## src/rtl/divider_issue_unit.sv

```systemverilog
// Front-end sequencer for the repeated-subtraction divider: buffers operand pairs,
// issues one Req per operation, intercepts divide-by-zero and aborts hung operations.
module divider_issue_unit #(
    parameter int WIDTH   = 8,
    parameter int DEPTH   = 2,
    parameter int TIMEOUT = 300
) (
    input  logic             Clock,
    input  logic             nReset,

    input  logic             InValid,
    output logic             InReady,
    input  logic [WIDTH-1:0] InDividend,
    input  logic [WIDTH-1:0] InDivisor,

    output logic             OutValid,
    input  logic             OutReady,
    output logic [WIDTH-1:0] OutQuotient,
    output logic [WIDTH-1:0] OutRemainder,
    output logic             OutDivZero,
    output logic             OutTimeout,

    output logic             Req,
    output logic [WIDTH-1:0] Dividend,
    output logic [WIDTH-1:0] Divisor,
    output logic             DivClear,
    input  logic             Done,
    input  logic [WIDTH-1:0] Quotient,
    input  logic [WIDTH-1:0] Remainder
);

    localparam int PW = (DEPTH > 1) ? $clog2(DEPTH) : 1;
    localparam int CW = $clog2(DEPTH + 1);
    localparam int WW = $clog2(TIMEOUT + 1);

    typedef enum logic [2:0] {
        IDLE,
        ISSUE,
        WAIT,
        ZERO,
        ABORT,
        HOLD
    } state_t;

    state_t           state;

    logic [WIDTH-1:0] fifo_dividend [DEPTH];
    logic [WIDTH-1:0] fifo_divisor  [DEPTH];
    logic [PW-1:0]    wr_ptr;
    logic [PW-1:0]    rd_ptr;
    logic [CW-1:0]    count;
    logic [WIDTH-1:0] head_dividend;
    logic [WIDTH-1:0] head_divisor;
    logic             push;
    logic             pop;

    logic [WW-1:0]    watchdog;
    logic             abort_phase;

    assign InReady       = (count < CW'(DEPTH));
    assign push          = InValid && InReady;
    // The head leaves the FIFO only at the IDLE->ISSUE / IDLE->ZERO decision.
    assign pop           = (state == IDLE) && (count != '0);
    assign head_dividend = fifo_dividend[rd_ptr];
    assign head_divisor  = fifo_divisor[rd_ptr];

    // NOTE: storage needs no reset; an entry is only read once count says it was written.
    always_ff @(posedge Clock) begin
        if (push) begin
            fifo_dividend[wr_ptr] <= InDividend;
            fifo_divisor[wr_ptr]  <= InDivisor;
        end
    end

    // NOTE: sequential state uses non-blocking assignments so every register samples pre-edge values.
    always_ff @(posedge Clock or negedge nReset) begin
        if (!nReset) begin
            wr_ptr <= '0;
            rd_ptr <= '0;
            count  <= '0;
        end else begin
            if (push) begin
                wr_ptr <= wr_ptr + PW'(1);
            end
            if (pop) begin
                rd_ptr <= rd_ptr + PW'(1);
            end
            case ({push, pop})
                2'b10:   count <= count + CW'(1);
                2'b01:   count <= count - CW'(1);
                default: count <= count;
            endcase
        end
    end

    always_ff @(posedge Clock or negedge nReset) begin
        if (!nReset) begin
            state        <= IDLE;
            Req          <= 1'b0;
            Dividend     <= '0;
            Divisor      <= '0;
            DivClear     <= 1'b0;
            watchdog     <= '0;
            abort_phase  <= 1'b0;
            OutValid     <= 1'b0;
            OutQuotient  <= '0;
            OutRemainder <= '0;
            OutDivZero   <= 1'b0;
            OutTimeout   <= 1'b0;
        end else begin
            case (state)
                IDLE: begin
                    if (pop) begin
                        Dividend <= head_dividend;
                        Divisor  <= head_divisor;
                        if (head_divisor == '0) begin
                            state <= ZERO;
                        end else begin
                            Req   <= 1'b1;
                            state <= ISSUE;
                        end
                    end
                end

                ISSUE: begin
                    Req      <= 1'b0;
                    watchdog <= '0;
                    state    <= WAIT;
                end

                WAIT: begin
                    // A Done arriving on the last watchdog cycle still counts as a normal finish.
                    if (Done) begin
                        OutQuotient  <= Quotient;
                        OutRemainder <= Remainder;
                        OutDivZero   <= 1'b0;
                        OutTimeout   <= 1'b0;
                        OutValid     <= 1'b1;
                        state        <= HOLD;
                    end else if (watchdog == WW'(TIMEOUT - 1)) begin
                        DivClear    <= 1'b1;
                        abort_phase <= 1'b0;
                        state       <= ABORT;
                    end else begin
                        watchdog <= watchdog + WW'(1);
                    end
                end

                ZERO: begin
                    OutQuotient  <= '1;
                    OutRemainder <= Dividend;
                    OutDivZero   <= 1'b1;
                    OutTimeout   <= 1'b0;
                    OutValid     <= 1'b1;
                    state        <= HOLD;
                end

                ABORT: begin
                    // DivClear stays high across both ABORT cycles to flush the divider.
                    if (!abort_phase) begin
                        abort_phase <= 1'b1;
                    end else begin
                        abort_phase  <= 1'b0;
                        DivClear     <= 1'b0;
                        OutQuotient  <= '1;
                        OutRemainder <= '1;
                        OutDivZero   <= 1'b0;
                        OutTimeout   <= 1'b1;
                        OutValid     <= 1'b1;
                        state        <= HOLD;
                    end
                end

                HOLD: begin
                    if (OutReady) begin
                        OutValid   <= 1'b0;
                        OutDivZero <= 1'b0;
                        OutTimeout <= 1'b0;
                        state      <= IDLE;
                    end
                end

                default: begin
                    Req      <= 1'b0;
                    DivClear <= 1'b0;
                    state    <= IDLE;
                end
            endcase
        end
    end

endmodule

```

## config.mk

```make
export PLATFORM = asap7
export DESIGN_NAME = divider_issue_unit
export DESIGN_NICKNAME = d
export VERILOG_FILES = /design/src/rtl/divider_issue_unit.sv
export SDC_FILE = /design/constraint.sdc
export NUM_CORES = 1
export LEC_CHECK = 0
export BUFFER_PORTS_ARGS = -buffer_cell BUFx2_ASAP7_75t_R
export CAP_MARGIN = 20
export CELL_PAD_IN_SITES_DETAIL_PLACEMENT = 1
export CELL_PAD_IN_SITES_GLOBAL_PLACEMENT = 2
export CORE_MARGIN = 2.5
export CORE_UTILIZATION = 41
export CORNER = BC
export DETAILED_ROUTE_END_ITERATION = 7
export PLACE_DENSITY = 0.95
export SYNTH_ARGS = -nofsm -noshare
export SYNTH_HDL_FRONTEND = slang
export SYNTH_SLANG_ARGS = --single-unit
```

## constraint.sdc

```tcl
# times in ps, capacitances in fF
create_clock -name Clock -period 480 [get_ports Clock]
set_input_delay 72 -clock Clock [delete_from_list [all_inputs] [get_ports Clock]]
set_output_delay 72 -clock Clock [all_outputs]
set_load 1 [all_outputs]
```

## asap7_excerpts/config.mk

```make
# From asap7/config.mk (excerpt)
# The design's config.mk overrides what is set with ?=.
export DONT_USE_CELLS          = *x1p*_ASAP7* *xp*_ASAP7*
export DONT_USE_CELLS          += SDF* ICG*
export MIN_ROUTING_LAYER       ?= M2
export MIN_CLK_ROUTING_LAYER   ?= M4
export MAX_ROUTING_LAYER       ?= M7
```

## asap7_excerpts/tech.lef

```lef
# From asap7/lef/asap7_tech_1x_201209.lef (excerpt)
LAYER M1
  TYPE ROUTING ;
  DIRECTION VERTICAL ;
  PITCH 0.036 ;
  WIDTH 0.018 ;
END M1
LAYER M2
  TYPE ROUTING ;
  DIRECTION HORIZONTAL ;
  WIDTH 0.018 ;
  PITCH 0.045 0.036 ;
END M2
LAYER M3
  TYPE ROUTING ;
  DIRECTION VERTICAL ;
  PITCH 0.036 ;
  WIDTH 0.018 ;
END M3
LAYER M4
  TYPE ROUTING ;
  DIRECTION HORIZONTAL ;
  PITCH 0.048 ;
  WIDTH 0.024 ;
END M4
LAYER M5
  TYPE ROUTING ;
  DIRECTION VERTICAL ;
  PITCH 0.048 ;
  WIDTH 0.024 ;
END M5
LAYER M6
  TYPE ROUTING ;
  DIRECTION HORIZONTAL ;
  PITCH 0.064 ;
  WIDTH 0.032 ;
END M6
LAYER M7
  TYPE ROUTING ;
  DIRECTION VERTICAL ;
  PITCH 0.064 ;
  WIDTH 0.032 ;
  TYPE ROUTING ;
  DIRECTION VERTICAL ;
END M7
# From asap7/lef/asap7sc7p5t_28_R_1x_220121a.lef (excerpt)
SITE asap7sc7p5t
  CLASS CORE ;
  SIZE 0.054 BY 0.270 ;
END asap7sc7p5t
```

## asap7_excerpts/setRC.tcl

```tcl
# From asap7/setRC.tcl (excerpt)
# Resistance in kohm and capacitance in fF, per um of wire. Final timing uses extracted values instead.
set_layer_rc -layer M2 -resistance 4.62311E-02 -capacitance 1.84542E-01
set_layer_rc -layer M3 -resistance 3.63251E-02 -capacitance 1.53955E-01
set_layer_rc -layer M4 -resistance 2.03083E-02 -capacitance 1.89434E-01
set_layer_rc -layer M5 -resistance 1.93005E-02 -capacitance 1.71593E-01
set_layer_rc -layer M6 -resistance 1.18619E-02 -capacitance 1.76146E-01
set_layer_rc -layer M7 -resistance 1.25311E-02 -capacitance 1.47030E-01
set_wire_rc -signal -resistance 3.23151E-02 -capacitance 1.73323E-01
set_wire_rc -clock -resistance 5.13971E-02 -capacitance 1.44549E-01
```

## asap7_excerpts/cells.lib

```liberty
/* Excerpt of the cell library that the flow read, with its values unchanged. Cells: for some kinds
   of gate, the type with the most instances after synthesis (run 1). It also covers part of the
   worst setup path after layout (run 1). Some of that path's arcs have their delay table, with only
   the index points near the path's slews and loads. The other tables are samples, cut to their
   first index points. All files have the units and conditions of the first. Everything else is left
   out. */
/* asap7/lib/NLDM/asap7sc7p5t_AO_RVT_FF_nldm_211120.lib.gz */
library (asap7sc7p5t_AO_RVT_FF_nldm_211120) {
  delay_model : table_lookup;
  capacitive_load_unit (1,ff);
  leakage_power_unit : "1pW";
  time_unit : "1ps";
  voltage_unit : "1V";
  nom_temperature : 0;
  nom_voltage : 0.77;
  operating_conditions (PVT_0P77V_0C) {
    process : 1;
    temperature : 0;
    voltage : 0.77;
  }
  lu_table_template (delay_template_7x7_x1) {
    variable_1 : input_net_transition;
    variable_2 : total_output_net_capacitance;
  }
  power_lut_template (power_template_7x7_x1) {
    variable_1 : input_transition_time;
    variable_2 : total_output_net_capacitance;
  }
  cell (AO21x1_ASAP7_75t_R) {
    area : 0.08748;
    leakage_power () {
      value : 82.0151;
    }
    pin (Y) {
      direction : output;
      function : "(A1 * A2) + (B)";
      max_capacitance : 46.08;
      internal_power () {
        related_pin : "B";
        when : "(!A1 * !A2)";
        rise_power (power_template_7x7_x1) {
          index_1 ("5, 10");
          index_2 ("0.72, 1.44");
          values ( \
            "0.124563, 0.130423", \
            "0.118582, 0.123404" \
          );
        }
      }
    }
    pin (A1) {
      direction : input;
      capacitance : 0.620008;
    }
    pin (A2) {
      direction : input;
      capacitance : 0.634173;
    }
    pin (B) {
      direction : input;
      capacitance : 0.634463;
    }
  }
  cell (AOI21x1_ASAP7_75t_R) {
    area : 0.11664;
    pin (Y) {
      direction : output;
      function : "(!A1 * !B) + (!A2 * !B)";
      max_capacitance : 23.04;
      timing () {
        related_pin : "A2";
        timing_sense : negative_unate;
        timing_type : combinational;
        cell_rise (delay_template_7x7_x1) {
          index_1 ("5, 10");
          index_2 ("0.36, 0.72");
          values ( \
            "6.61904, 7.57595", \
            "7.76555, 8.77546" \
          );
        }
      }
    }
    pin (A1) {
      direction : input;
      capacitance : 1.23979;
    }
    pin (A2) {
      direction : input;
      capacitance : 1.08977;
    }
    pin (B) {
      direction : input;
      capacitance : 1.24162;
    }
  }
}
/* asap7/lib/NLDM/asap7sc7p5t_INVBUF_RVT_FF_nldm_220122.lib.gz */
library (asap7sc7p5t_INVBUF_RVT_FF_nldm_211120) {
  lu_table_template (delay_template_7x7_x1) {
    variable_1 : input_net_transition;
    variable_2 : total_output_net_capacitance;
  }
  cell (INVx1_ASAP7_75t_R) {
    area : 0.04374;
    leakage_power () {
      value : 32.6162;
    }
    pin (Y) {
      direction : output;
      function : "!A";
      max_capacitance : 46.08;
      timing () {
        related_pin : "A";
        timing_sense : negative_unate;
        timing_type : combinational;
        cell_fall (delay_template_7x7_x1) {
          index_1 ("10, 20, 40");
          index_2 ("0.72, 1.44, 2.88");
          values ( \
            "5.91043, 7.93671, 11.3697", \
            "7.4414, 10.1602, 14.3589", \
            "9.35102, 13.0167, 18.6943" \
          );
        }
      }
    }
    pin (A) {
      direction : input;
      capacitance : 0.683716;
    }
  }
}
/* asap7/lib/NLDM/asap7sc7p5t_OA_RVT_FF_nldm_211120.lib.gz */
library (asap7sc7p5t_OA_RVT_FF_nldm_211120) {
  lu_table_template (delay_template_7x7_x1) {
    variable_1 : input_net_transition;
    variable_2 : total_output_net_capacitance;
  }
  cell (OA211x2_ASAP7_75t_R) {
    area : 0.11664;
    pin (Y) {
      direction : output;
      function : "(A1 * B * C) + (A2 * B * C)";
      max_capacitance : 92.16;
      timing () {
        related_pin : "A2";
        timing_sense : positive_unate;
        timing_type : combinational;
        cell_rise (delay_template_7x7_x1) {
          index_1 ("5, 10, 20");
          index_2 ("1.44, 2.88");
          values ( \
            "18.9111, 21.8162", \
            "20.1129, 22.9737", \
            "22.9453, 25.7867" \
          );
        }
      }
    }
    pin (A1) {
      direction : input;
      capacitance : 0.541166;
    }
    pin (A2) {
      direction : input;
      capacitance : 0.570419;
    }
    pin (B) {
      direction : input;
      capacitance : 0.437017;
    }
    pin (C) {
      direction : input;
      capacitance : 0.447261;
    }
  }
}
/* asap7/lib/NLDM/asap7sc7p5t_SIMPLE_RVT_FF_nldm_211120.lib.gz */
library (asap7sc7p5t_SIMPLE_RVT_FF_nldm_250407) {
  lu_table_template (delay_template_7x7) {
    variable_1 : input_net_transition;
    variable_2 : total_output_net_capacitance;
  }
  cell (AND5x1_ASAP7_75t_R) {
    area : 0.11664;
    pin (Y) {
      direction : output;
      function : "(A * B * C * D * E)";
      max_capacitance : 368.64;
      timing () {
        related_pin : "D";
        timing_sense : positive_unate;
        timing_type : combinational;
        cell_rise (delay_template_7x7) {
          index_1 ("160, 320");
          index_2 ("5.76, 11.52, 23.04");
          values ( \
            "54.5747, 70.8644, 101.591", \
            "60.6272, 77.1725, 108.086" \
          );
        }
      }
    }
    pin (A) {
      direction : input;
      capacitance : 0.565781;
    }
    pin (B) {
      direction : input;
      capacitance : 0.521039;
    }
    pin (C) {
      direction : input;
      capacitance : 0.519626;
    }
    pin (D) {
      direction : input;
      capacitance : 0.519304;
    }
    pin (E) {
      direction : input;
      capacitance : 0.560405;
    }
  }
  cell (NAND2x1_ASAP7_75t_R) {
    area : 0.08748;
    cell_leakage_power : 73.0228;
    leakage_power () {
      value : 73.0228;
    }
    pin (Y) {
      direction : output;
      function : "(!A) + (!B)";
      max_capacitance : 46.08;
    }
    pin (A) {
      direction : input;
      capacitance : 1.07898;
    }
    pin (B) {
      direction : input;
      capacitance : 1.08055;
    }
  }
  cell (NOR2x1_ASAP7_75t_R) {
    area : 0.08748;
    cell_leakage_power : 45.8729;
    leakage_power () {
      value : 45.8729;
    }
    pin (Y) {
      direction : output;
      function : "(!A * !B)";
      max_capacitance : 46.08;
    }
    pin (A) {
      direction : input;
      capacitance : 1.08944;
    }
    pin (B) {
      direction : input;
      capacitance : 1.10419;
    }
  }
}
/* asap7/lib/NLDM/asap7sc7p5t_SEQ_RVT_FF_nldm_220123.lib */
library (asap7sc7p5t_SEQ_RVT_FF_nldm_220123) {
  lu_table_template (delay_template_7x7) {
    variable_1 : input_net_transition;
    variable_2 : total_output_net_capacitance;
  }
  power_lut_template (passive_power_template_7x1) {
    variable_1 : input_transition_time;
  }
  cell (DFFASRHQNx1_ASAP7_75t_R) {
    area : 0.37908;
    leakage_power () {
      value : 190.671;
    }
    pin (QN) {
      direction : output;
      function : "IQN";
      max_capacitance : 46.08;
      timing () {
        related_pin : "CLK";
        timing_sense : non_unate;
        timing_type : rising_edge;
        cell_fall (delay_template_7x7) {
          index_1 ("10, 20, 40");
          index_2 ("1.44, 2.88, 5.76");
          values ( \
            "41.9779, 48.2945, 57.9249", \
            "44.7739, 51.0991, 60.73", \
            "48.9207, 55.2367, 64.8754" \
          );
        }
      }
    }
    pin (CLK) {
      direction : input;
      capacitance : 0.503152;
      internal_power () {
        when : "(!D * !RESETN * !SETN * !QN)";
        rise_power (passive_power_template_7x1) {
          index_1 ("5, 10, 20");
          values ( \
            "0.3345, 0.32966, 0.324972" \
          );
        }
      }
    }
    pin (D) {
      direction : input;
      capacitance : 0.623429;
    }
    pin (RESETN) {
      direction : input;
      capacitance : 0.802909;
    }
    pin (SETN) {
      direction : input;
      capacitance : 1.16446;
    }
    ff (IQN,IQNN) {
      clear : "!SETN";
      clocked_on : "CLK";
      next_state : "!D";
      preset : "!RESETN";
    }
  }
}
```

; Word level (Yosys, flattened, before mapping)
; Memories as Yosys holds them, arrays and structs flattened. A register that Yosys moved wholly into a read port is not among the register bits.
; Index checks and enable logic that the tools add are counted.
[totals]
register_bits = 46
latchBits = 0
mem_bits_rw = 32
rom_bits = 0
in_bits = 37
output_inout_bits = 38
memories = 2
[mem_list]
columns = name, depth, word_bits, rd, rd_ports_with_merged_regs, write_ports, line_no
row1 = fifo_dividend, 2, 8, 1, 1, 1, 47  ; logic [WIDTH-1:0] fifo_dividend [DEPTH];
row2 = fifo_divisor, 2, 8, 1, 0, 1, 48  ; logic [WIDTH-1:0] fifo_divisor [DEPTH];
[op_classes]
addsub = 5
n_mul = 0
div_mod_pow = 0
magnitude_cmp = 1
n_eq_ne = 17
shifts = 0
n_mux = 36
bitwise = 2
n_reduce_logical = 21
[op_table]
columns = cell, n
row1 = one-hot mux 8 bit (3 select lines), 2
row2 = two-way mux 8 bit, 3
row3 = two-way mux 9 bit, 2
row4 = one-hot mux 3 bit (6 select lines), 1
row5 = one-hot mux 9 bit (2 select lines), 1
row6 = inequality test 2 bit (second input constant), 8
row7 = two-way mux 3 bit, 5
row8 = two-way mux 1 bit, 14
row9 = one-hot mux 1 bit (4 select lines), 3
row10 = AND reduction 3 bit, 4
row11 = AND reduction 4 bit, 3
row12 = adder 9 x 1 -> 9 bit (second input constant), 1
row13 = equality test 9 bit (second input constant), 1
row14 = zero test 8 bit, 1
row15 = nonzero test 2 bit, 4
row16 = OR reduction 4 bit, 2
row17 = equality test 3 x 2 -> 1 bit (second input constant), 2
row18 = equality test 3 bit (second input constant), 2
row19 = one-hot mux 1 bit (2 select lines), 2
row20 = one-hot mux 2 bit (2 select lines), 1
row21 = nonzero test 4 bit, 1
row22 = equality test 3 x 1 -> 1 bit (second input constant), 1
row23 = zero test 3 bit, 1
row24 = inequality test 3 bit (second input constant), 1
row25 = 13 further kinds, 16

; Longest topological paths before layout
; Gate-level depths: netlist (run 1).
; An unclocked memory read counts as a cell.
[depth]
depth_word = 5
depth_mapped = 8
ltp_nobuf = 5

; Worst setup path before layout (run 1)
; OpenSTA, ideal clock, no wires.
[synth_timing]
path_kind = input -> register
start = input Done
end = register watchdog[2]
setup_ps = 14.6
arrival_ps = 175.5
setup_slack_ps = 289.9
path_stages = 5
path_buffers = 0
path_cell_list = INVx1 AND4x1 OA21x2 AND5x1 OR2x2
[synth_via]
elab_chain_cells = 2
[synth_lines]
columns = element, line_no
row1 = "start, declared", 27  ; input logic Done,
row2 = inequality test 2 bit (no source line), n/a
row3 = AND reduction 3 bit (no source line), n/a
row4 = "end signal, assigned", 145  ; watchdog <= watchdog + WW'(1);
row5 = "end, declared", 57  ; logic [WW-1:0] watchdog;
; No other way between the ends.
; A chain may end at the register's enable or synchronous reset.

; Worst setup path after layout (run 1)
[layout_timing]
start = register rd_ptr
end = register state[1]
[layout_via]
elab_chain_cells = 5
[layout_lines]
columns = element, line_no
row1 = "start, declared", 50  ; logic [PW-1:0] rd_ptr;
row2 = "start signal, assigned", 86  ; rd_ptr <= rd_ptr + PW'(1);
row3 = memory (2 x 8 bit), n/a
row4 = zero test 8 bit, 116  ; if (head_divisor == '0) begin
row5 = two-way mux 2 bit, 116
row6 = two-way mux 3 bit, 113  ; if (pop) begin
row7 = one-hot mux 3 bit (6 select lines), 111  ; case (state)
row8 = "end signal, assigned", 117  ; state <= ZERO;
row9 = "end signal, assigned", 120  ; state <= ISSUE;
row10 = "end signal, assigned", 128  ; state <= WAIT;
row11 = "end, declared", 45  ; state_t state;
; No other way between the ends. The select of a mux whose other input is x is not followed.

; The excerpt's cells in the synthesized netlist (run 1)
[synth_cell_usage]
columns = cell_type, n, total_area_um2
row1 = INVx1, 76, 3.324
row2 = AO21x1, 59, 5.161
row3 = DFFASRHQNx1, 54, 20.470
row4 = NOR2x1, 39, 3.412
row5 = NAND2x1, 29, 2.537
row6 = OA211x2, 28, 3.266
row7 = AOI21x1, 10, 1.166
row8 = AND5x1, 4, 0.467
row9 = types not in the excerpt (26), 128, 19.391
row10 = total, 427, 59.195

; Cell delays on the worst setup path of the routed design (run 1)
; Loads are pin plus wire capacitance. Wire resistance can move a delay away from a plain table lookup.
[layout_path_start]
path_kind = register -> register
launch_clock_arrival_ps = 47.6
[layout_path_arcs]
columns = cell_type, arc, edges, wire_delay_in_ps, input_slew_ps, output_load_fF, cell_delay_ps, t_out_ps
row1 = DFFASRHQNx1, CLK to QN, rise to fall, 0.0, 19.4, 5.41, 58.8, 106.4
row2 = INVx1, A to Y, fall to rise, 0.5, 41.0, 29.68, 90.0, 196.9
row3 = AND5x1, D to Y, rise to rise, 6.6, 191.0, 0.62, 41.2, 244.6
row4 = OA211x2, A2 to Y, rise to rise, 0.0, 14.2, 2.36, 23.0, 267.7
row5 = INVx1, A to Y, rise to fall, 0.3, 13.6, 1.27, 8.2, 276.1
row6 = AOI21x1, A2 to Y, fall to rise, 0.1, 9.9, 0.71, 8.7, 284.9
[layout_capture]
arrival_ps = 285.0
required_time_ps = 516.5
setup_slack_ps = 231.5

==> impl_results.md, run 1 <==
* Initial core utilization at a little over two fifths
* Library cells used by synthesis at 34
* CTS resizes at 0
* Commonest non-fill, non-tap cells in the layout: INVx1, BUFx2, AO21x1, DFFASRHQNx1, TIEHIx1
* DR vias/cell at between 6 and 7
* First-pass GRT wire length at a little over 2000 um
* Hold EP: OutQuotient[4]
* Area grow syn2layout at 18.5%
* CP arrival at roughly 290 ps
* Reg2reg path depth at 5
* Wire length per cell at about 2 um
* Yosys warnings at 1
* Startpoint Class: flop
* DRC violations left at 0
* Skew final at between 3 and 4 ps
* Crit-path cells: INVx1, AND5x1, OA211x2, INVx1, AOI21x1
* Setup TNS at 0 ps
* CP peak stage delay at ~90 ps
* Post-CTS Setup Repair Bufs at 0
* Reg power frac at between 40% and 50%
* Net Sw Power at 0.491 mW
* Most common cell type on the critical path: INVx1
* WP buf/inv at 2
* Fin. max-slew vios at 0
* Switch share at between 30 and 40%
* Post-layout minimum cycle time at 249 ps
* Worst R2R Start: rd_ptr
* Clk buf depth at 2
* 1st-iter DRT viols at 92
* PortBufs at between 70 and 80
* Via count at slightly above 4k
* Layout cell share with drive strength beyond 1 at between 20% and 30%
* Clock sinks at 86
* Commonest non-fill, non-tap cell in the layout: INVx1
* Largest area contributor in the netlist: DFFASRHQNx1
* Required @ worst endpoint at just over 500 ps
* Clock latency on the worst-skew pair at slightly below 50 ps
* Num CTS Buffers at 9
* Hold Crit Class: in2reg
* Yosys reg bits at between 80 and 90
* CTS clk-pin slew, worst paths at 20 ps
* DRT Pass-1 Iters at 4
* CP delay by family, top: buffers and inverters
* CTS H-Tree Depth at 3
* Nets@finish at slightly below 600
* Reg2reg end: state[1]
* Hold_ws at about 34 ps
* Chip Width at 17.0 um
* Mapped cell area at a little under 60 um^2
* Ranking of synthesized cells by area: DFFASRHQNx1, DFFHQNx1, AO21x1, NOR2x1, INVx1
* Clk pwr share at between 15 and 20%
* Min-delay src: Quotient[4]
* Placer Congestion at ~0.52
* RSZ-0062 raised after global routing: false
* Die area at between 200 and 300 um^2
* Core area at 139 um^2
* Internal power at about 0.86 mW
* Outcome: finished, final reports clean
* Crit Path Max Fanout at 32
* Post-Syn Area per Cell at 0.139 um^2
* Row cnt at 43
* Hold Path Cell Cnt at 3
* Yosys top cell area share at about 35%
* Post-synthesis sequential area ratio at about half
* Tot GR Track Use at around 5.5%
* Total Wirelength at about 1300 um
* Post-layout util at around 50%
* Power, Total at around 1.3 mW
* Hold_buf cts at 0
* Antenna violation net count after detailed routing at 0
* CTS tree: built
* I/O pins at 75
* Flop2flop setup slack at 231 ps
* Root Driver: BUFx4
* Max_cap viols at 0
* Fmax at roughly 4000 MHz
* Hold Vio Cnt, Final at 0
* Pin slew with the least headroom to its limit at approximately 210 ps
* Die Y at 17.0 um
* Vias in the first global route at 4000
* Setup violators final at 0
* Ant. Diodes at 0
* Syn Inst Count at about 430
* Worst path slowest cell: INVx1
* Setup CP Type: reg2reg
* Grt ovf at 0
* Max_slew headroom at 33.1%
* PwrDens at 19200 mW/mm^2
* Period utilization at between 50% and 60%
* Worst VDD drop at 0.00456 V
* Largest net degree at the start of global routing at 55
* Lkg Pwr at 35.7 nW
* Crit. End Element: flop
* DP HPWL at 971 um
* Gate power share at 42.6%
stage by stage:
| stage | worst slack, ps | instances | cell area [um^2] |
|---|---|---|---|
| finish | 231 | 639 | 70.2 |
| detailed placement | 231 | 623 | 68.0 |
| global placement | 237 | 622 | 67.8 |
| floorplan | 290 | 480 | 61.5 |
| global route | 222 | 639 | 70.2 |
| CTS | 234 | 639 | 70.2 |
per-layer routing:
metal / up-vias / GRT usage, % / routed length [um]
M1: 1584 / - / -
M7: - / 0 / 0
M5: 0 / 2.22 / 60
M4: 54 / 2.73 / 129
M2: 2276 / 11.3 / 488
M6: 0 / 0 / 0
M3: 168 / 10.5 / 602
cells by family (layout without fill, tap and decap cells):
family | after synthesis | after routing | synth area share [%]
DFF | 86 | 86 | 50.3
and+or+nand+nor | 112 | 112 | 17.1
other | 1 | 54 | 0.0739
AOI/OAI and AO/OA | 125 | 125 | 22.3
buffers and inverters | 98 | 171 | 8.89
xor gates and xnor gates | 5 | 5 | 1.35
worst register-to-register path: stages, from the launching register on:
cell         delay, ps
DFFASRHQNx1         59
INVx1               90
AND5x1              48
OA211x2             23
INVx1                8
AOI21x1              9
final cells by class:
cell class,count,area [um^2]
fill,972,68.4
multi-input combinational,242,24.1
sequential,86,29.8
tie,54,2.36
clock buffer,12,1.91
timing repair buffer,75,5.60
clock inverter,4,0.292
inverter,80,3.62
tap,86,2.51
how the worst max path moves through the flow:
| stage | startpoint | to | slack [ps] | cells past startpoint |
|---|---|---|---|---|
| floorplan | Done | watchdog[2] | 290 | 5 |
| global placement | InValid | fifo_dividend[1][0] | 237 | 5 |
| detailed placement | InValid | fifo_dividend[1][1] | 231 | 5 |
| CTS | rd_ptr | state[1] | 234 | 5 |
| global route | rd_ptr | state[1] | 222 | 5 |
| finish | rd_ptr | state[1] | 231 | 5 |
synthesized netlist by cell type:
master / n
INVx1: 76
AO21x1: 59
DFFASRHQNx1: 54
NOR2x1: 39
DFFHQNx1: 32
NAND2x1: 29
OA211x2: 28
AND2x2: 12
AOI21x1: 10
BUFx2: 9
OR3x1: 9
AOI22x1: 8
OAI21x1: 8
OA21x2: 6
AND3x1: 5
BUFx3: 5
OR2x2: 5
AND4x1: 4
AND5x1: 4
BUFx6f: 3
OAI22x1: 3
OR4x1: 3
XOR2x2: 3
INVx2: 2
XNOR2x2: 2
AO32x1: 1
AOI211x1: 1
BUFx4f: 1
INVx3: 1
INVx5: 1
NOR2x2: 1
OA22x2: 1
OR5x1: 1
TIEHIx1: 1
power groups by stage:
stage	clock network, mW	registers, mW	logic (mW)
2_1_floorplan	0	0.550	0.484
3_3_place_gp	0	0.574	0.563
3_5_place_dp	0	0.576	0.578
4_1_cts	0.210	0.567	0.580
5_1_grt	0.217	0.576	0.609
6_report	0.207	0.566	0.573
state kept, by name, summed over array words and instances, names as in the netlist:
name and flops:
Req 1, fifo_dividend 16, OutDivZero 1, Divisor 8, fifo_divisor 16, wr_ptr 1, abort_phase 1, Dividend 8
OutValid 1, DivClear 1, OutRemainder 8, watchdog 9, OutTimeout 1, count 2, state 3, rd_ptr 1
OutQuotient 8
Power figures use the tool's default switching activity.
==> run 2: changes to the inputs <==
--- a/config.mk
+++ b/config.mk
@@ -10,10 +10,10 @@
 export CELL_PAD_IN_SITES_DETAIL_PLACEMENT = 1
 export CELL_PAD_IN_SITES_GLOBAL_PLACEMENT = 2
 export CORE_MARGIN = 2.5
-export CORE_UTILIZATION = 41
+export CORE_UTILIZATION = 34
 export CORNER = BC
 export DETAILED_ROUTE_END_ITERATION = 7
-export PLACE_DENSITY = 0.95
+export PLACE_DENSITY = 0.87
 export SYNTH_ARGS = -nofsm -noshare
 export SYNTH_HDL_FRONTEND = slang
 export SYNTH_SLANG_ARGS = --single-unit
==> constraint.sdc (replaced) <==
# times in ps, capacitances in fF
create_clock -name Clock -period 210 [get_ports Clock]
set_input_delay 31.5 -clock Clock [delete_from_list [all_inputs] [get_ports Clock]]
set_output_delay 31.5 -clock Clock [all_outputs]
set_load 1 [all_outputs]
==> run 2 against run 1 <==
Clock skew fell by 0.29 ps; clock power rose by 74%; sequential power rose by 130%; non-clock buffer count rose by 40; register-to-register slack got worse by 220 ps; sequential share of layout area fell by 1.7 points; combinational power rose by 140%; first-iteration DRC count rose by 4.3%; sequential cell count did not move; global-route usage fell by 0.66 points; die area rose by 14%.
==> impl_results.md, run 2 (synthesis results as in run 1) <==
* Clk buf depth at 2
* PwrDens at between 40000 and 50000 mW/mm^2
* Filler cells at 1090
* Die area at 331 um^2
* Setup violators final at 0
* Tot GR Track Use at 4.80%
* Die Y at roughly 18 um
* Fin. max-slew vios at 0
* DP HPWL at 1010 um
* Crit. End Element: flop
* M2 WL at 547 um
* CTS resizes at 0
* Row cnt at 48
* Reg2reg path depth at 5
* Setup TNS at 0 ps
* Hold Vio Cnt, Final at 0
* Flop2flop setup slack at about 9.3 ps
* Hold Path Cell Cnt at 4
* Post-CTS Setup Repair Bufs at 0
* First-pass GRT wire length at 2040 um
* Clock latency on the worst-skew pair at between 40 and 50 ps
* Worst VDD drop at 0.00691 V
* DRT Pass-1 Iters at 4
* Post-layout minimum cycle time at around 200 ps
* Startpoint Class: flop
* Root Driver: BUFx4
* CP arrival at about 240 ps
* Top flop regs: fifo_dividend x16, fifo_divisor x16, watchdog x9
* PortBufs at 74
* Chip Width at roughly 18 um
* Hold Crit Class: in2reg
* Outcome: finished, final reports clean
* Crit Path Max Fanout at 8
* Vias in the first global route at around 4.0k
* Largest net degree at the start of global routing at 33
* Placed Area at 69.6 um^2
* Num CTS Buffers at 9
* Via count at 4074
* Skew final at about 3.3 ps
* Power, Total at between 2 and 3 mW
* CTS clk-pin slew, worst paths at about 20 ps
* Commonest non-fill, non-tap cells in the layout: BUFx2, INVx1, AO21x1, DFFASRHQNx1, TIEHIx1
* Nets@finish at between 600 and 700
* DRC violations left at 0
* Max_slew headroom at just under 70%
* M4 Routed Length at approximately 87 um
* CTS H-Tree Depth at 3
* M3 Routed Length at roughly 600 um
* Required @ worst endpoint at roughly 240 ps
* Cell area after layout at 73.0 um^2
* Initial core utilization at around a third
* Clock sinks at 86
* Highest routed layer: M5
* Placer Congestion at roughly 0.52
* Setup CP Type: reg2reg
* Area grow syn2layout at 23.4%
* Lkg Pwr at approximately 37 nW
* CTS tree: built
* Wire length per cell at 1.87 um
* Core area at about 170 um^2
* Hold_ws at 5.49 ps
* Post-layout util at a little over two fifths
* Total Wirelength at roughly 1300 um
* DR vias/cell at between 5 and 6
* 1st-iter DRT viols at 96
* Antenna violation net count after detailed routing at 0
* Hold_buf cts at 26
* RSZ-0062 raised after global routing: false
* Max_cap viols at 0
* I/O pins at 75
* Commonest non-fill, non-tap cell in the layout: BUFx2
* Ant. Diodes at 0
* Layout cell share with drive strength beyond 1 at 32.5%
* Period utilization at 95.6%
* Pin slew with the least headroom to its limit at slightly below 100 ps
* Fmax at 4980 MHz
* Grt ovf at 0
[run 2: cell types whose count changed in the layout (fill, tap and decap cells not counted)]
| cell | delta |
|---|---|
| BUFx24 | -2 |
| BUFx3 | +11 |
| BUFx6f | +4 |
| BUFx2 | +27 |
| BUFx10 | -1 |
| INVx3 | -1 |
| INVx5 | +2 |
[run 2: report_power, final]
part / internal (mW) / switching (mW) / leakage [nW]
sequential: 1.04 / 0.240 / 11.2
combinational: 0.694 / 0.661 / 25.1
clock: 0.135 / 0.225 / 1.13
total: 1.87 / 1.13 / 37.5
[run 2: layout make-up]
cell class / instances / area, um^2 / share of cell area (%)
Multi-Input combinational cell: 242 / 24.1 / 33.0
Inverter: 80 / 3.62 / 4.95
Clock buffer: 11 / 1.11 / 1.52
Tap cell: 96 / 2.80 / 3.83
Tie cell: 54 / 2.36 / 3.23
Timing Repair Buffer: 115 / 8.84 / 12.1
Sequential cell: 86 / 29.8 / 40.8
Clock inverter: 5 / 0.423 / 0.579
[run 2: path summary, 6_finish.rpt]
check,from,end
worst min-delay path,Quotient[6],OutQuotient[6]
worst max register to register,watchdog[1],watchdog[4]
max in group asynchronous,nReset,count[0]
min in group asynchronous,nReset,OutQuotient[2]
worst min register to register,OutDivZero,OutDivZero
worst max-delay path,watchdog[1],watchdog[4]
[run 2: critical path, cell delays in order, from the launching register on]
cell	delay (ps)
DFFASRHQNx1	54
OR2x2	23
OR5x1	40
OAI21x1	28
AND2x2	24
AO21x1	16
[run 2: through the flow]
step | std cells | worst slack, ps
floorplan | 480 | 23.4
global placement | 647 | 14.3
detailed placement | 647 | 12.4
CTS | 689 | 8.72
global route | 689 | 2.92
finish | 689 | 9.28
[run 2: layer usage]
layer	vias up	GRT usage, %
M1	1664	-
M2	2211	10.6
M3	147	9.36
M4	52	1.67
M5	0	1.71
M6	0	0
M7	-	0
==> run 3: changes to the inputs <==
--- a/config.mk
+++ b/config.mk
@@ -14,6 +14,7 @@
 export CORNER = BC
 export DETAILED_ROUTE_END_ITERATION = 7
 export PLACE_DENSITY = 0.87
+export SETUP_SLACK_MARGIN = 40.0
 export SYNTH_ARGS = -nofsm -noshare
 export SYNTH_HDL_FRONTEND = slang
 export SYNTH_SLANG_ARGS = --single-unit
==> run 3 against run 2 <==
Worst hold slack worse by 1.2 ps; total power increased by 11%; register-to-register slack better by 13 ps; wire length grew 5.6%; core utilization up 2.9 points; fmax up 7.0%; non-clock buffer count increased by 25; sequential power about the same; cell area up 6.7%; highest routed layer unchanged.
==> impl_results.md, run 3 (synthesis results as in run 1) <==
* Outcome: finished, final reports clean
* CTS H-Tree Depth at 3
* Fin. max-slew vios at 0
* Area grow syn2layout at 31.6%
* Post-layout minimum cycle time at between 150 and 200 ps
* Die area at roughly 330 um^2
* Max_cap viols at 0
* Ant. Diodes at 0
* Core area at roughly 170 um^2
* Skew final at slightly below 4 ps
* DR vias/cell at a little under 6
* CTS tree: built
* Clock sinks at 86
* Flop2flop setup slack at 22 ps
* Tot GR Track Use at between 4 and 5%
* Pin slew with the least headroom to its limit at around 71 ps
* Crit Path Max Fanout at 7
* Placer Congestion at roughly 0.52
* Vias in the first global route at 4220
* Via count at ~4.3k
* Root Driver: BUFx4
* Pre-CTS setup slack at approximately 16 ps
* Layout cell share with drive strength beyond 1 at a little over a third
* Setup ws final at 22.5 ps
* Grt ovf at 0
* Initial core utilization at 34.8%
* Clock latency on the worst-skew pair at between 50 and 60 ps
* Top flop regs: fifo_dividend x16, fifo_divisor x16, watchdog x9
* Total Wirelength at approximately 1400 um
* Required @ worst endpoint at ~250 ps
* Row cnt at 48
* Fmax at roughly 5300 MHz
* Wire length per cell at between 1.5 and 2 um
* Nets@finish at 655
* Max_slew headroom at between 70% and 80%
* CP arrival at around 220 ps
* Antenna violation net count after detailed routing at 0
* CP startpoint: state[1]
* Worst R2R Start: state[1]
* Crit. End Element: flop
* DRC violations left at 0
* Die Y at between 15 and 20 um
* Setup CP Type: reg2reg
* PortBufs at 74
* 1st-iter DRT viols at 79
* Chip Width at 18.2 um
* Min-delay src: OutReady
* Hold Vio Cnt, Final at 0
* DP HPWL at 1020 um
* Setup TNS at 0 ps
* Setup violators final at 0
* Clk buf depth at 2
* Filler cells at around 1.1k
* Num CTS Buffers at 9
* Period utilization at between 80 and 90%
* Commonest non-fill, non-tap cells in the layout: BUFx2, INVx1, AO21x1, DFFASRHQNx1, TIEHIx1
* RSZ-0062 raised after global routing: true
* Lkg Pwr at roughly 43 nW
* Hold Crit Class: in2reg
* Largest net degree at the start of global routing at 36
* Commonest non-fill, non-tap cell in the layout: BUFx2
* Startpoint Class: flop
* DRT Pass-1 Iters at 3
* PwrDens at ~43000 mW/mm^2
* I/O pins at between 70 and 80
* Worst VDD drop at between 0.008 and 0.009 V
* First-pass GRT wire length at approximately 2100 um
* CTS clk-pin slew, worst paths at roughly 22 ps
[run 3: cell count changes in the layout (fill, tap and decap cells not counted), sizes merged]
cell and delta:
BUF +25, CKINVDC +2, NOR2 +3
[run 3: power by group]
group / internal, mW / switching (mW) / leakage, nW / total, mW
clock network: 0.249 / 0.245 / 2.00 / 0.493
logic: 0.820 / 0.763 / 29.5 / 1.58
registers: 1.04 / 0.216 / 11.2 / 1.26
[run 3: final timing paths]
| kind | cells after the start | to |
|---|---|---|
| min reg2reg | 1 | OutValid |
| min | 3 | state[0] |
| max | 6 | watchdog[2] |
| max in group asynchronous | 4 | watchdog[7] |
| min in group asynchronous | 3 | OutQuotient[3] |
| max reg2reg | 6 | watchdog[2] |
[run 3: stage by stage]
stage | instances | power, mW | hold WS, ps | cell area (um^2) | utilization, %
finish | 719 | 3.33 | 4.25 | 77.9 | 45.8
floorplan | 480 | 2.38 | 14.6 | 61.8 | -
detailed placement | 645 | 2.66 | 38.5 | 69.5 | 40.9
CTS | 706 | 3.28 | 0.0841 | 76.5 | 45.0
global route | 719 | 3.47 | 2.06 | 77.9 | 45.8
global placement | 645 | 2.64 | 38.0 | 69.5 | 40.9
[run 3: cell type report]
class	instances	area (um^2)	area share [%]
clock buffers	11	1.79	2.30
clock inverters	5	0.919	1.18
repair inverters	2	0.131	0.168
repair buffers	140	11.5	14.8
well taps	96	2.80	3.59
tie cells	54	2.36	3.03
multi-input cells	245	24.9	31.9
flip-flops and latches	86	29.8	38.2
inverters	80	3.72	4.77
[run 3: repair_timing]
action / 4_1_cts / 5_1_grt
gates resized for setup: 16 / 8
pin swaps: 13 / 11
endpoints found under the hold margin: 60 / 3
gates cloned: 2 / 4
setup buffers: 16 / 8
hold buffers: 27 / 1
endpoints found under the setup margin: 49 / 63
[run 3: routing by layer]
layer  wire length, um  vias to the layer above  track usage (%)
M7                   0                        -                0
M3                 666                      151             10.0
M4                  86                       50             1.63
M6                   0                        0                0
M5                  51                        0             1.71
M1                   -                     1727                -
M2                 559                     2351             10.8
[run 3: worst max-delay path: stages, from the launching register on]
cell	delay, ps
DFFASRHQNx1	50
BUFx3	22
INVx5	6
AND4x1	27
OA21x2	25
AND5x1	28
OR2x2	15
